[config.mk]
export PLATFORM = ihp-sg13g2
export DESIGN_NAME = fwd_hazard_unit
export DESIGN_NICKNAME = d
export VERILOG_FILES = /design/src/rtl/fwd_hazard_unit_pkg.sv /design/src/rtl/fwd_hazard_unit_match_prio.sv /design/src/rtl/fwd_hazard_unit.sv
export SDC_FILE = /design/constraint.sdc
export NUM_CORES = 1
export LEC_CHECK = 0
export ABC_AREA = 1
export BUFFER_PORTS_ARGS = -buffer_cell sg13g2_buf_1
export CORE_MARGIN = 20
export CORE_UTILIZATION = 59
export CTS_CLUSTER_DIAMETER = 60
export CTS_CLUSTER_SIZE = 8
export DETAILED_ROUTE_END_ITERATION = 10
export GPL_TIMING_DRIVEN = 0
export PLACE_DENSITY_LB_ADDON = 0.3
export SLEW_MARGIN = 0
export SYNTH_ARGS = -nofsm -noshare
export SYNTH_HDL_FRONTEND = slang
export SYNTH_SLANG_ARGS = --single-unit
[constraint.sdc]
create_clock -name clk -period 1.4 [get_ports clk]
set_input_delay 0.14 -clock clk [delete_from_list [all_inputs] [get_ports clk]]
set_output_delay 0.14 -clock clk [all_outputs]
set_load 0.05 [all_outputs]
[src/rtl/fwd_hazard_unit_pkg.sv]
// Shared definitions for the forwarding / load-use hazard unit:
// scoreboard entry layout, field offsets and select encoding.
package fwd_hazard_unit_pkg;

  localparam int RA_W_DEF = 3;

  // Entry layout, MSB to LSB: {valid, wb, rd, is_load}
  typedef struct packed {
    logic                valid;
    logic                wb;
    logic [RA_W_DEF-1:0] rd;
    logic                is_load;
  } sb_entry_t;

  localparam int SB_ENTRY_W = $bits(sb_entry_t);

  // Bit offsets inside a flattened entry of arbitrary register width
  localparam int ENT_LOAD = 0;
  localparam int ENT_RD   = 1;

  function automatic int ent_w(input int ra_w);
    return ra_w + 3;
  endfunction

  function automatic int ent_wb(input int ra_w);
    return ra_w + 1;
  endfunction

  function automatic int ent_valid(input int ra_w);
    return ra_w + 2;
  endfunction

  // Select encoding: 0 = register file, s = post-EX stage s
  localparam int SEL_RF = 0;

  function automatic int sel_stage(input int s);
    return s;
  endfunction

endpackage

[src/rtl/fwd_hazard_unit_match_prio.sv]
// Youngest-match priority finder: scans scoreboard positions FIRST..LAST
// for a valid writer of rsrc and reports the lowest matching position.
module fwd_match_prio
  import fwd_hazard_unit_pkg::*;
#(
  parameter int RA_W      = RA_W_DEF,
  parameter int FWD_DEPTH = 2,
  parameter int FIRST     = 1,
  parameter int LAST      = 2,
  localparam int SEL_W    = $clog2(FWD_DEPTH + 1),
  localparam int EW       = RA_W + 3
) (
  input  logic [RA_W-1:0]              rsrc,
  input  logic [(FWD_DEPTH+1)*EW-1:0]  sb,
  output logic                         hit,
  output logic [SEL_W-1:0]             idx,
  output logic                         is_load
);

  // Oldest to youngest so the lowest matching position overwrites older hits
  always_comb begin
    hit     = 1'b0;
    idx     = '0;
    is_load = 1'b0;
    for (int p = FWD_DEPTH; p >= 0; p--) begin
      if (p >= FIRST && p <= LAST &&
          sb[p*EW + ent_valid(RA_W)] && sb[p*EW + ent_wb(RA_W)] &&
          sb[p*EW + ENT_RD +: RA_W] == rsrc) begin
        hit     = 1'b1;
        idx     = SEL_W'(sel_stage(p));
        is_load = sb[p*EW + ENT_LOAD];
      end
    end
  end

endmodule

[src/rtl/fwd_hazard_unit.sv]
// EX-stage forwarding select generator with load-use stall detection.
// Shift-register scoreboard: position 0 = EX, 1..FWD_DEPTH = post-EX stages.
module fwd_hazard_unit
  import fwd_hazard_unit_pkg::*;
#(
  parameter int RA_W       = RA_W_DEF,
  parameter int NUM_SRC    = 2,
  parameter int FWD_DEPTH  = 2,
  parameter int LOAD_READY = 2,
  localparam int SEL_W     = $clog2(FWD_DEPTH + 1)
) (
  input  logic                      clk,
  input  logic                      rst,
  input  logic                      id_valid_i,
  input  logic [NUM_SRC*RA_W-1:0]   id_rsrc_i,
  input  logic [NUM_SRC-1:0]        id_src_used_i,
  input  logic                      id_wb_i,
  input  logic [RA_W-1:0]           id_rdst_i,
  input  logic                      id_is_load_i,
  input  logic                      hold_i,
  input  logic                      flush_i,
  output logic [NUM_SRC*SEL_W-1:0]  exec_sel_o,
  output logic                      stall_o,
  output logic                      ex_valid_o
);

  localparam int EW   = ent_w(RA_W);
  localparam int SB_W = (FWD_DEPTH + 1) * EW;

  logic [SB_W-1:0]          sb_q;
  logic [NUM_SRC*RA_W-1:0]  ex_rsrc_q;
  logic [NUM_SRC-1:0]       ex_used_q;

  logic                     issue;
  logic [EW-1:0]            new_entry;
  logic [NUM_SRC-1:0]       stall_src;

  logic [NUM_SRC-1:0]       ex_hit, ex_ld, id_hit, id_ld;
  logic [SEL_W-1:0]         ex_idx [NUM_SRC];
  logic [SEL_W-1:0]         id_idx [NUM_SRC];

  assign issue     = id_valid_i & ~stall_o & ~flush_i;
  assign new_entry = issue ? {1'b1, id_wb_i, id_rdst_i, id_is_load_i} : '0;

  // Advance the scoreboard one stage per unheld edge; oldest entry falls off
  always_ff @(posedge clk or posedge rst) begin
    if (rst) begin
      sb_q      <= '0;
      ex_rsrc_q <= '0;
      ex_used_q <= '0;
    end else if (!hold_i) begin
      sb_q      <= {sb_q[SB_W-EW-1:0], new_entry};
      ex_rsrc_q <= id_rsrc_i;
      ex_used_q <= issue ? id_src_used_i : '0;
    end
  end

  assign ex_valid_o = sb_q[ent_valid(RA_W)];

  for (genvar k = 0; k < NUM_SRC; k++) begin : g_src
    fwd_match_prio #(
      .RA_W(RA_W), .FWD_DEPTH(FWD_DEPTH), .FIRST(1), .LAST(FWD_DEPTH)
    ) u_ex_match (
      .rsrc    (ex_rsrc_q[k*RA_W +: RA_W]),
      .sb      (sb_q),
      .hit     (ex_hit[k]),
      .idx     (ex_idx[k]),
      .is_load (ex_ld[k])
    );

    fwd_match_prio #(
      .RA_W(RA_W), .FWD_DEPTH(FWD_DEPTH), .FIRST(0), .LAST(FWD_DEPTH-1)
    ) u_id_match (
      .rsrc    (id_rsrc_i[k*RA_W +: RA_W]),
      .sb      (sb_q),
      .hit     (id_hit[k]),
      .idx     (id_idx[k]),
      .is_load (id_ld[k])
    );

    // A load not yet at LOAD_READY has no data; the stall keeps this case away
    assign exec_sel_o[k*SEL_W +: SEL_W] =
      (ex_used_q[k] && ex_hit[k] && !(ex_ld[k] && int'(ex_idx[k]) < LOAD_READY))
        ? ex_idx[k] : SEL_W'(SEL_RF);

    // The load will be at p+1 when this instruction reaches EX
    assign stall_src[k] = id_src_used_i[k] & id_hit[k] & id_ld[k] &
                          ((int'(id_idx[k]) + 1) < LOAD_READY);
  end

  assign stall_o = id_valid_i & ~flush_i & (|stall_src);

endmodule

[Word level (Yosys, flattened, before mapping)]
Index checks and enable logic that the tools add are counted.
Storage, ports and cells
  bits in latches: 0
  ROM bits: 0
  memories kept: 0
  register bits: 26
  RAM bits: 0
  bits of input ports: 18
  logic and storage cells: 77
Cells by class
  bitwise operators: 12
  divide/modulo/power cells: 0
  reductions and logical operators: 20
  equal/unequal tests: 8
  $mul: 0
  magnitude comparators: 4
  shifts and indexed selects: 0
  muxes and demuxes: 28
  add/subtract/negate cells: 2
Operators by type and width (number)
  3-bit == test: 8
  1-bit 2-to-1 mux: 18
  2-bit 2-to-1 mux: 9
  1-bit logical AND: 17
  1-bit AND: 10
  2-bit by 1-bit adder with 3-bit output (second input constant): 2
  3-bit by 2-bit less-than comparator with 1-bit output (second input constant): 2
  6-bit 2-to-1 mux: 1
  2-bit less-than comparator (second input constant): 2
  1-bit logical NOT: 2
  1-bit NOT: 2
  2-bit OR reduction: 1

[Longest topological paths before layout]
Gate-level depths: netlist (run 1).
  word-level depth: 13
  mapped depth: 9
  mapped depth without buffers: 9

[By module]
A second synthesis (run 1) with hierarchy kept.
Second synthesis, totals
  cell total of the unflattened synthesis: 188
  area, all modules: 2926.6 um^2
By module, submodules not included
  fwd_hazard_unit: area each 2019.4 um^2, sequential area each 1273.7 um^2, cells an instance 100, times used 1
  fwd_match_prio (g_src[0].u_id_match ...): area each 230.4 um^2, sequential area each 0.0 um^2, cells an instance 22, times used 2
  fwd_match_prio (g_src[0].u_ex_match ...): area each 223.2 um^2, sequential area each 0.0 um^2, cells an instance 22, times used 2

[Worst setup path after synthesis (run 1)]
No wires, ideal clock.
  kind: reg2out
  start point: register ex_rsrc_q[1]
  end point: output port exec_sel_o[1]
  buffers on the path: 0
  cell stages (with the launch flop): 4
  arrival: 1070 ps
  slack: 190 ps
  cells stage by stage: dfrbpq_1 > xnor2_1 > nand4_1 > nor4_1
On the way
  word-level cells in the longest chain between the ends: 9
Ends and longest elaborated chain
  from (decl): RTL line fwd_hazard_unit.sv:31  | logic [NUM_SRC*RA_W-1:0] ex_rsrc_q;
  from (signal assigned): RTL line fwd_hazard_unit.sv:53  | ex_rsrc_q <= id_rsrc_i;
  3-bit == test: RTL line fwd_hazard_unit_match_prio.sv:28  | sb[p*EW + ENT_RD +: RA_W] == rsrc) begin
  1-bit logical AND: RTL line fwd_hazard_unit_match_prio.sv:27  | sb[p*EW + ent_valid(RA_W)] && sb[p*EW + ent_wb(RA_W)] &&
  2-bit 2-to-1 mux (2 in a row): RTL line fwd_hazard_unit_match_prio.sv:26  | if (p >= FIRST && p <= LAST &&
  2-bit less-than comparator: RTL line fwd_hazard_unit.sv:83  | (ex_used_q[k] && ex_hit[k] && !(ex_ld[k] && int'(ex_idx[k]) < LOAD_READY))
  1-bit logical AND: RTL line fwd_hazard_unit.sv:83
  1-bit logical NOT: RTL line fwd_hazard_unit.sv:83
  1-bit logical AND: RTL line fwd_hazard_unit.sv:83
  2-bit 2-to-1 mux *: RTL line fwd_hazard_unit.sv:84  | ? ex_idx[k] : SEL_W'(SEL_RF);
  to (decl): RTL line fwd_hazard_unit.sv:22  | output logic [NUM_SRC*SEL_W-1:0] exec_sel_o,
Every way passes the cells marked *; elsewhere a longest branch is shown, timed or not.

[Worst setup path after layout (run 1)]
  start point: register sb_q[1]
  end point: output port stall_o
On the way
  word-level cells in the longest chain between the ends: 8
Ends and longest elaborated chain
  from (decl): RTL line fwd_hazard_unit.sv:30  | logic [SB_W-1:0] sb_q;
  from (signal assigned): RTL line fwd_hazard_unit.sv:52  | sb_q <= {sb_q[SB_W-EW-1:0], new_entry};
  3-bit == test: RTL line fwd_hazard_unit_match_prio.sv:28
  1-bit logical AND: RTL line fwd_hazard_unit_match_prio.sv:27
  2-bit 2-to-1 mux / 1-bit 2-to-1 mux (equally long branches): RTL line fwd_hazard_unit_match_prio.sv:26
  2-bit by 1-bit adder with 3-bit output / 1-bit AND (equally long branches): RTL line fwd_hazard_unit.sv:88, fwd_hazard_unit.sv:87
  3-bit by 2-bit less-than comparator with 1-bit output / 1-bit AND (equally long branches): RTL line fwd_hazard_unit.sv:88, fwd_hazard_unit.sv:87
  1-bit AND: RTL line fwd_hazard_unit.sv:87  | assign stall_src[k] = id_src_used_i[k] & id_hit[k] & id_ld[k] &
  2-bit OR reduction *: RTL line fwd_hazard_unit.sv:91  | assign stall_o = id_valid_i & ~flush_i & (|stall_src);
  1-bit AND *: RTL line fwd_hazard_unit.sv:91
  to (decl): RTL line fwd_hazard_unit.sv:23  | output logic stall_o,
Marks and branches as above.

==> metrics.txt, run 1 <==
status=finished, final reports clean; fin crit share=91.46%; Avg Inst Size Synth=16.28 um^2; DR WL/cell=23.54 um; CTS tree=done; CTS hold repair buffers=0; Std-Cell Core Area=3538 um^2; peak supply drop=20.39 mV; htree depth=2; max-cap violations=0; CP startpoint kind=flip-flop; DIE AREA=10620 um^2; RSZ-0062 raised after global routing=no; Critical Path RT=1.26 ns; Synth area leader=dfrbpq_1; Max Clk Rate=781.0 MHz; Worst Path Arrival=1.14 ns; nets@finish=202; Crit Path Category=flip-flop to output pin; Final TNS setup=0 ns; syn_nets=162; #FFs+latches synth=25; Slew HR=89.83%; most numerous cell on the critical path=nand2_2; Final Cell Area=2660 um^2; dpl ws=0.2864 ns; Via density=5.849; Slew Limit Fails=0; DRC Markers=0; Filler cells=152; pin count of the biggest net entering global routing=9; gpl congestion=0.5540; final worst setup slack=0.1196 ns; cts bufs inserted=5; CTS clk-pin slew, worst paths=0.08 ns; area grow syn2layout=13.47%; top cell type's share of synthesized area=52.24%; Post-DRT Antenna Nets=0; die height=103.0 um; fin crit period=1.280 ns; Leak=69.91 nW; I/O Buffers=23; Detailed Route WL=4354 um; Metal3 routed WL=1908 um; top post-synthesis cells by area=dfrbpq_1 (52%), nand2_1 (11%), xor2_1 (5.6%); Crit Path Max Fanout=5; # diodes=0; Detail Placement HPWL=3523 um; number of well taps=0; chip width=103.0 um; Vias=1082; GR Overflow Total=0; top post-synthesis cells by count=nand2_1 (34), dfrbpq_1 (25), nor2_1 (12); CTS Buffer Depth=2; Slowest-stage cell, CP=dfrbpq_1; Synth Flop Type=dfrbpq_1; most instantiated library cell after synthesis=nand2_1; Post-Syn Area=2344 um^2; io pins=24; WL Metal4=78 um; P per Cell Area=536.0 nW/um^2; initial antenna violation count=0; area post-placement=2584 um^2; sequential area share after synthesis=52.24%; crit end category=output pin; Hold Fails Final Rpt=0; Metal2 Routed Length=2368 um; Total GRT Usage=5.917%; CTS Sinks=25; root buf cell=buf_2; final setup vio count=0; Layout Skew=0.006704 ns; Ys Warns=1; critical path's largest stage delay=0.27 ns; Power Total=1.426 mW; First DRT Iteration DRCs=82; Least-Margin Pin Slew=0.2550 ns; cells along the critical path=inv_4 > nand2_2 > nand2_1 > nor2_2 > nand2_2 > nand2_2 > nand2_2 > nor3_2 > buf_1; First-pass DRT Iterations=4; Cells after Synth=144; synth unique cells=23; max-fanout violation count=0; first-pass GRT wire length=6948 um; Worst-Skew Late Latency=0.20 ns; Hold Path Class=input port to flip-flop; Initial Utilization=66.26%; Core Rows=15; share of cells above drive strength 1=12.43%; vias in the first global route=1064
-- final timing paths --
path	from	to	slack, ns	depth (start not counted)
worst max-delay path	sb_q[1]	stall_o	0.12	9
worst min register to register	sb_q[4]	sb_q[4]	0.30	2
max in group asynchronous	rst	ex_used_q[1]	0.86	4
worst max register to register	sb_q[1]	sb_q[5]	0.36	10
worst min-delay path	id_rdst_i[1]	sb_q[2]	0.09	3
min in group asynchronous	rst	sb_q[8]	0.39	4
-- through the flow --
| step | cells | utilization [%] | hold WS [ns] |
|---|---|---|---|
| 2_1_floorplan | 144 | - | 0.2409 |
| 3_3_place_gp | 167 | 70.97 | 0.2813 |
| 3_5_place_dp | 177 | 73.03 | 0.2833 |
| 4_1_cts | 185 | 74.77 | 0.08425 |
| 5_1_grt | 185 | 75.18 | 0.08099 |
| 6_report | 185 | 75.18 | 0.08754 |
-- final cells by class --
cell class / count / area [um^2] / area share, %
sequential: 25 / 1225 / 46.04
multi-input combinational: 102 / 1014 / 38.13
timing repair buffer: 33 / 243.1 / 9.141
inverter: 13 / 79.83 / 3.001
clock buffer: 5 / 45.36 / 1.705
buffer: 4 / 36.29 / 1.364
clock inverter: 3 / 16.33 / 0.6139
-- registers in the layout, summed over array words and instances, names as in the netlist --
signal,flops
sb_q,17
ex_rsrc_q,6
ex_used_q,2
-- per-layer routing --
layer | up-vias | track usage [%] | part of all wire [%]
Metal5 | - | 0 | 0
Metal2 | 499 | 16.00 | 54
Metal3 | 20 | 8.644 | 44
Metal1 | 563 | - | -
Metal4 | 0 | 0 | 1.8
-- cell usage in the layout, fill, tap and decap left out, types with 2 or more instances in the layout --
cell,synthesis,layout
a21oi_1,4,4
nand2_2,4,4
nand2_1,34,34
inv_1,10,13
buf_1,0,31
inv_2,2,2
mux2_1,5,5
nor3_1,2,2
nand3_1,8,8
nor2_1,12,12
dfrbpq_1,25,25
xnor2_1,4,4
buf_2,4,11
nor3_2,2,2
xor2_1,9,9
nor4_2,1,2
o21ai_1,10,10
-- worst max-delay path, delay by kind of cell, from the launching register on --
family,cells,cell delay [ns]
and+or+nand+nor,7,0.41
buffers and inverters,2,0.26
DFF,1,0.27
-- power by group --
part	internal [mW]	switching, mW
Clock	0.0784	0.152
Combinational	0.0620	0.0791
Sequential	1.02	0.0338
-- timing repair --
| action | CTS | global route |
|---|---|---|
| setup buffers | 0 | 0 |
| gates resized for setup | 0 | 3 |
| hold endpoints to repair | 0 | 0 |
| endpoints found under the setup margin | 0 | 2 |
-- kinds of logic (layout without fill, tap and decap cells) --
| group | Yosys count | in the layout | synth area share (%) |
|---|---|---|---|
| DFF | 25 | 25 | 52.24 |
| xor gates and xnor gates | 13 | 13 | 8.050 |
| muxes | 5 | 5 | 3.870 |
| buffers and inverters | 17 | 58 | 4.954 |
| AOI/OAI and AO/OA | 14 | 14 | 5.418 |
| and+or+nand+nor | 70 | 70 | 25.46 |
(Power assumes the default switching activity.)
==> inputs of run 2 (changes only) <==
- SETUP_SLACK_MARGIN: default -> 0.5
==> run 2 against run 1 <==
- sequential cell count did not move
- hold slack lost 0.015 ns
- count of clock-buffer cells in the layout unchanged
- routed wire length is 1.1% higher
- via count rose by 3.4%
- non-clock buffer count grew 9
- sequential power hardly changed
- clock power grew 3%
- maximum frequency grew 6.7%
- critical endpoint is now exec_sel_o[0]
- largest cell class unchanged
- largest power group unchanged
- highest routed layer unchanged
==> metrics.txt, run 2 (synthesized netlist as in run 1, its figures left out) <==
Least-Margin Pin Slew=0.2821 ns (was 0.2550 ns); Total GRT Usage=6.015% (was 5.917%); Core Rows=15 (unchanged); most common cell after layout, fill and taps aside=buf_1 (was nand2_1); First DRT Iteration DRCs=85 (was 82); Crit Path Max Fanout=2 (was 5); nets@finish=211 (was 202); Cell Count, Final, Fillers Out=194 (was 185); area grow syn2layout=23.61% (was 13.47%); status=finished, final reports clean (unchanged); Slew Limit Fails=0 (unchanged); Switch Pwr=0.2777 mW (was 0.2651 mW); Power Total=1.449 mW (was 1.426 mW); root buf cell=buf_2 (unchanged); CTS hold repair buffers=0 (unchanged); Layout Skew=0.01232 ns (was 0.006704 ns); die height=103.0 um (unchanged); initial antenna violation count=0 (unchanged); Leak=61.65 nW (was 69.91 nW); peak supply drop=14.74 mV (was 20.39 mV); number of well taps=0 (unchanged); Detail Placement HPWL=3262 um (was 3523 um); max reg flops=17 (unchanged); cts bufs inserted=5 (unchanged); CTS tree=done (unchanged); vias in the first global route=1107 (was 1064); io pins=24 (unchanged); Sw Ratio=19.16% (was 18.59%); Hold Fails Final Rpt=0 (unchanged); Critical Path RT=1.26 ns (about the same); Worst Path Arrival=1.06 ns (was 1.14 ns); Std-Cell Core Area=3538 um^2 (unchanged); I/O Buffers=23 (unchanged); Placed Cells=176 (was 177); Worst-Skew Late Latency=0.22 ns (was 0.20 ns); final setup vio count=0 (unchanged); Final TNS setup=0 ns (unchanged); # diodes=0 (unchanged); clock power share=16.4% (was 16.2%); Fin Hold WS=0.07228 ns (was 0.08754 ns); gpl congestion=0.5276 (was 0.5540); final worst setup slack=0.1998 ns (was 0.1196 ns); CTS Buffer Depth=2 (unchanged); fin crit period=1.200 ns (was 1.280 ns); DRC Markers=0 (unchanged); max-cap violations=0 (unchanged); Hold Path Class=input port to flip-flop (unchanged); Combinational Power Share=10.2% (was 9.9%); CTS Sinks=25 (unchanged); CP startpoint kind=flip-flop (unchanged); Crit Path Category=flip-flop to output pin (unchanged); fin crit share=85.73% (was 91.46%); RSZ-0062 raised after global routing=yes (was no); CTS clk-pin slew, worst paths=0.08 ns (about the same); DR WL/cell=22.69 um (was 23.54 um); First-pass DRT Iterations=4 (unchanged); Largest regs=sb_q x17, ex_rsrc_q x6, ex_used_q x2 (unchanged); P per Cell Area=500.1 nW/um^2 (was 536.0 nW/um^2); share of cells above drive strength 1=26.29% (was 12.43%); Max Clk Rate=833.2 MHz (was 781.0 MHz); commonest cells after routing, fill and taps aside=buf_1 (34), nand2_1 (30), dfrbpq_1 (14), inv_1 (12) (was nand2_1 (34), buf_1 (31), dfrbpq_1 (25), inv_1 (13), nor2_1 (12)); max-fanout violation count=0 (unchanged); first-pass GRT wire length=6883 um (was 6948 um); internal power=1.171 mW (was 1.161 mW); Initial Utilization=66.26% (unchanged); chip width=103.0 um (unchanged); Via density=5.768 (was 5.849); Post-DRT Antenna Nets=0 (unchanged); sequential power share=73.3% (was 73.9%); Vias=1119 (was 1082); GR Overflow Total=0 (unchanged); htree depth=2 (unchanged); pin count of the biggest net entering global routing=9 (unchanged); dpl ws=0.2722 ns (was 0.2864 ns); Top reg by flops=sb_q (unchanged); crit end category=output pin (unchanged); Filler cells=132 (was 152); DIE AREA=10620 um^2 (unchanged); Detailed Route WL=4401 um (was 4354 um); Slew HR=88.75% (was 89.83%)
==> run 2: changes by cell type in the layout (fill, tap and decap cells not counted), moves of 2 or more <==
cell,delta
nor3_2,+2
dfrbpq_1,-11
nand2_2,+4
nor2_2,+2
nand2_1,-4
nor3_1,-2
dfrbpq_2,+11
nor2_1,-2
buf_8,+6
buf_1,+3
==> run 2: final cells by class <==
| type | count | area (um^2) | area share, % |
|---|---|---|---|
| Buffer | 4 | 36.29 | 1.252 |
| Inverter | 13 | 81.65 | 2.818 |
| Clock buffer | 5 | 45.36 | 1.565 |
| Multi-Input combinational cell | 102 | 1067 | 36.82 |
| Clock inverter | 3 | 16.33 | 0.5636 |
| Sequential cell | 25 | 1245 | 42.96 |
| Timing Repair Buffer | 42 | 406.4 | 14.03 |
==> run 2: power groups by stage <==
stage | clock network [mW] | registers, mW | logic (mW)
6_report | 0.238 | 1.06 | 0.148
3_3_place_gp | 0 | 1.07 | 0.128
5_1_grt | 0.266 | 1.07 | 0.163
3_5_place_dp | 0 | 1.08 | 0.139
2_1_floorplan | 0 | 1.07 | 0.0954
4_1_cts | 0.238 | 1.06 | 0.146
==> run 2: path summary, 6_finish.rpt <==
kind / start / end / slack [ns] / cells past startpoint
setup / recovery: sb_q[10] / exec_sel_o[0] / 0.20 / 6
max in group asynchronous: rst / ex_rsrc_q[1] / 0.86 / 4
setup reg to reg: sb_q[1] / sb_q[4] / 0.32 / 13
hold reg to reg: sb_q[7] / sb_q[7] / 0.31 / 2
hold / removal: id_rdst_i[2] / sb_q[3] / 0.07 / 3
min in group asynchronous: rst / sb_q[5] / 0.24 / 3
==> run 2: metrics by stage <==
| stage | util (%) | instance area [um^2] |
|---|---|---|
| detailed placement | 74.26 | 2627 |
| finish | 81.90 | 2898 |
| CTS | 81.03 | 2867 |
| global route | 81.90 | 2898 |
| floorplan | - | 2395 |
| global placement | 72.41 | 2562 |
==> run 2: per-layer routing <==
layer | vias to the layer above | routed length [um] | GRT usage, %
Metal2 | 512 | 2336 | 15.68
Metal1 | 579 | - | -
Metal5 | - | 0 | 0
Metal3 | 28 | 1934 | 9.220
Metal4 | 0 | 130 | 0
==> run 2: what timing repair did <==
| action | in CTS | in global routing |
|---|---|---|
| gates resized for setup | 29 | 4 |
| setup buffers | 8 | 2 |
| pin swaps | 6 | 6 |
| endpoints found under the setup margin | 14 | 13 |
| hold endpoints to repair | 0 | 0 |
==> run 2: worst max-delay path: stages (launching register included) <==
cell and delay [ns]:
dfrbpq_2 0.22, nand2_2 0.07, nand2b_1 0.10, nor4_2 0.17
nand2_1 0.10, nor2_2 0.08, buf_8 0.10
==> inputs of run 3 (changes only) <==
- CELL_PAD_IN_SITES_DETAIL_PLACEMENT: default -> 1
- CELL_PAD_IN_SITES_GLOBAL_PLACEMENT: default -> 2
- CORE_UTILIZATION: 59 -> 39
- SETUP_SLACK_MARGIN: 0.5 -> 0.3
==> run 3 against run 2 <==
- count of clock-buffer cells in the layout is the same
- first-iteration DRC count shrank 66%
- combinational power is essentially flat
- critical path depth grew 3
- sequential cell count is the same
- final cell count shrank 0.52%
- die area grew 30%
- non-clock buffer count shrank 1
- hold slack gained 0.032 ns
- largest cell class unchanged
- largest power group unchanged
==> metrics.txt, run 3 (synthesized netlist as in run 1, its figures left out) <==
Worst-Skew Late Latency=0.19 ns (was 0.22 ns); First-pass DRT Iterations=3 (was 4); Initial Utilization=42.24% (was 66.26%); Hold Fails Final Rpt=0 (unchanged); cts bufs inserted=5 (unchanged); register area=1241 um^2 (was 1245 um^2); multi-input logic area=1043 um^2 (was 1067 um^2); Total GRT Usage=5.100% (was 6.015%); CTS Buffer Depth=2 (unchanged); area post-placement=2587 um^2 (was 2627 um^2); First DRT Iteration DRCs=29 (was 85); Final Cell Area=2863 um^2 (was 2898 um^2); CP startpoint kind=flip-flop (unchanged); fin crit period=1.141 ns (was 1.200 ns); number of well taps=0 (unchanged); DR WL/cell=24.95 um (was 22.69 um); Cell Count, Final, Fillers Out=193 (was 194); first-pass GRT wire length=7689 um (was 6883 um); Core Rows=19 (was 15); chip width=117.5 um (was 103.0 um); R2R depth=11 (was 13); sequential power share=70.5% (was 73.3%); critical path's largest stage delay=0.23 ns (was 0.22 ns); root buf cell=buf_4 (was buf_2); Detailed Route WL=4815 um (was 4401 um); Critical Path RT=1.26 ns (about the same); worst hold path cell count=3 (unchanged); P per Cell Area=529.3 nW/um^2 (was 500.1 nW/um^2); # diodes=0 (unchanged); htree depth=2 (unchanged); Slew Limit Fails=0 (unchanged); Hold Path Class=input port to flip-flop (unchanged); most numerous cell on the critical path=nand2_2; CTS tree=done (unchanged); max reg flops=17 (unchanged); gpl congestion=0.5113 (was 0.5276); most common cell after layout, fill and taps aside=buf_1 (unchanged); Via density=5.596 (was 5.768); final setup vio count=0 (unchanged); Layout Skew=0.004764 ns (was 0.01232 ns); Max Clk Rate=876.4 MHz (was 833.2 MHz); nets@finish=210 (was 211); Slowest-stage cell, CP=dfrbpq_2 (unchanged); Worst Path Arrival=1.00 ns (was 1.06 ns); GR Overflow Total=0 (unchanged); DIE AREA=13810 um^2 (was 10620 um^2); RSZ-0062 raised after global routing=yes (unchanged); crit end category=output pin (unchanged); Leak=162.6 nW (was 61.65 nW); cells along the critical path=inv_4 > nand2_2 > nand2_2 > nor2_2 > nand2_2 > nand2_2 > nand2_2 > nor3_2 > buf_8 (was nand2_2 > nand2b_1 > nor4_2 > nand2_1 > nor2_2 > buf_8); area grow syn2layout=22.14% (was 23.61%); Crit Path Category=flip-flop to output pin (unchanged); Filler cells=394 (was 132); max-cap violations=0 (unchanged); DRC Markers=0 (unchanged); I/O Buffers=23 (unchanged); internal power=1.238 mW (was 1.171 mW); Std-Cell Core Area=5550 um^2 (was 3538 um^2); peak supply drop=3.854 mV (was 14.74 mV); io pins=24 (unchanged); crit path buf inv count=2 (was 1); Least-Margin Pin Slew=0.2604 ns (was 0.2821 ns); Placed Cells=176 (unchanged); share of cells above drive strength 1=22.28% (was 26.29%); CTS Sinks=25 (unchanged); Final TNS setup=0 ns (unchanged); commonest cells after routing, fill and taps aside=buf_1 (35), nand2_1 (31), dfrbpq_1 (16), inv_1 (12) (was buf_1 (34), nand2_1 (30), dfrbpq_1 (14), inv_1 (12)); Vias=1080 (was 1119); Combinational Power Share=9.9% (was 10.2%); Post-DRT Antenna Nets=0 (unchanged); CTS clk-pin slew, worst paths=0.05 ns (was 0.08 ns); status=finished, final reports clean (unchanged); fin crit share=81.50% (was 85.73%); Slew HR=89.61% (was 88.75%); Detail Placement HPWL=3837 um (was 3262 um); final worst setup slack=0.2590 ns (was 0.1998 ns); die height=117.5 um (was 103.0 um); pin count of the biggest net entering global routing=9 (unchanged); Switch Pwr=0.2773 mW (was 0.2777 mW); Largest regs=sb_q x17, ex_rsrc_q x6, ex_used_q x2 (unchanged); clock power share=19.6% (was 16.4%); max-fanout violation count=0 (unchanged); Crit Path Max Fanout=5 (was 2); critical path depth=9 (was 6); CP top delay family=simple AND/OR/NAND/NOR gates (unchanged); initial antenna violation count=0 (unchanged); dpl ws=0.2422 ns (was 0.2722 ns); Top reg by flops=sb_q (unchanged); Sw Ratio=18.30% (was 19.16%); vias in the first global route=1208 (was 1107)
run 3: path summary, 6_finish.rpt:
kind,slack (ns),from,endpoint
worst max-delay path,0.26,sb_q[1],stall_o
worst min-delay path,0.10,id_rdst_i[1],sb_q[2]
worst max register to register,0.42,sb_q[1],sb_q[3]
worst min register to register,0.30,sb_q[0],sb_q[0]
max in group asynchronous,0.57,rst,ex_rsrc_q[4]
min in group asynchronous,0.28,rst,sb_q[7]
run 3: final cells by class:
class / count / share of cell area, %
clock buffers: 5 / 2.535
multi-input cells: 102 / 36.44
inverters: 13 / 2.852
plain buffers: 4 / 1.267
flip-flops and latches: 25 / 43.35
repair buffers: 41 / 12.99
clock inverters: 3 / 0.5703
run 3: repair_timing:
item,CTS,global route
setup buffers,7,2
hold buffers,0,0
cloned,0,0
gates resized for setup,27,4
pin swaps,10,9
setup endpoints to repair,5,13
run 3: metal layers:
layer   share of wire [%]  GRT usage (%)  vias to the layer above  routed length, um
Metal4               0.91         0.2055                        0                 44
Metal2                 55          13.25                      497               2651
Metal3                 44          7.680                        3               2120
Metal1                  -              -                      580                  -
Metal5                  0              0                        -                  0
run 3: worst min-delay path, stage by stage:
cell	delay (ns)
buf_1	0.05
nand3_1	0.04
nand2_1	0.04
run 3: metrics by stage:
| stage | power (mW) | utilization [%] | hold WS, ns |
|---|---|---|---|
| detailed placement | 1.216 | 46.62 | 0.2833 |
| CTS | 1.522 | 51.16 | 0.1012 |
| global placement | 1.201 | 45.44 | 0.2818 |
| finish | 1.515 | 51.59 | 0.1048 |
| floorplan | 1.160 | - | 0.2409 |
| global route | 1.572 | 51.59 | 0.1029 |
run 3: power groups by stage:
stage / sequential (mW) / clock, mW / combinational [mW]
2_1_floorplan: 1.07 / 0 / 0.0928
3_3_place_gp: 1.07 / 0 / 0.129
3_5_place_dp: 1.07 / 0 / 0.142
4_1_cts: 1.07 / 0.305 / 0.150
5_1_grt: 1.07 / 0.332 / 0.167
6_report: 1.07 / 0.297 / 0.150
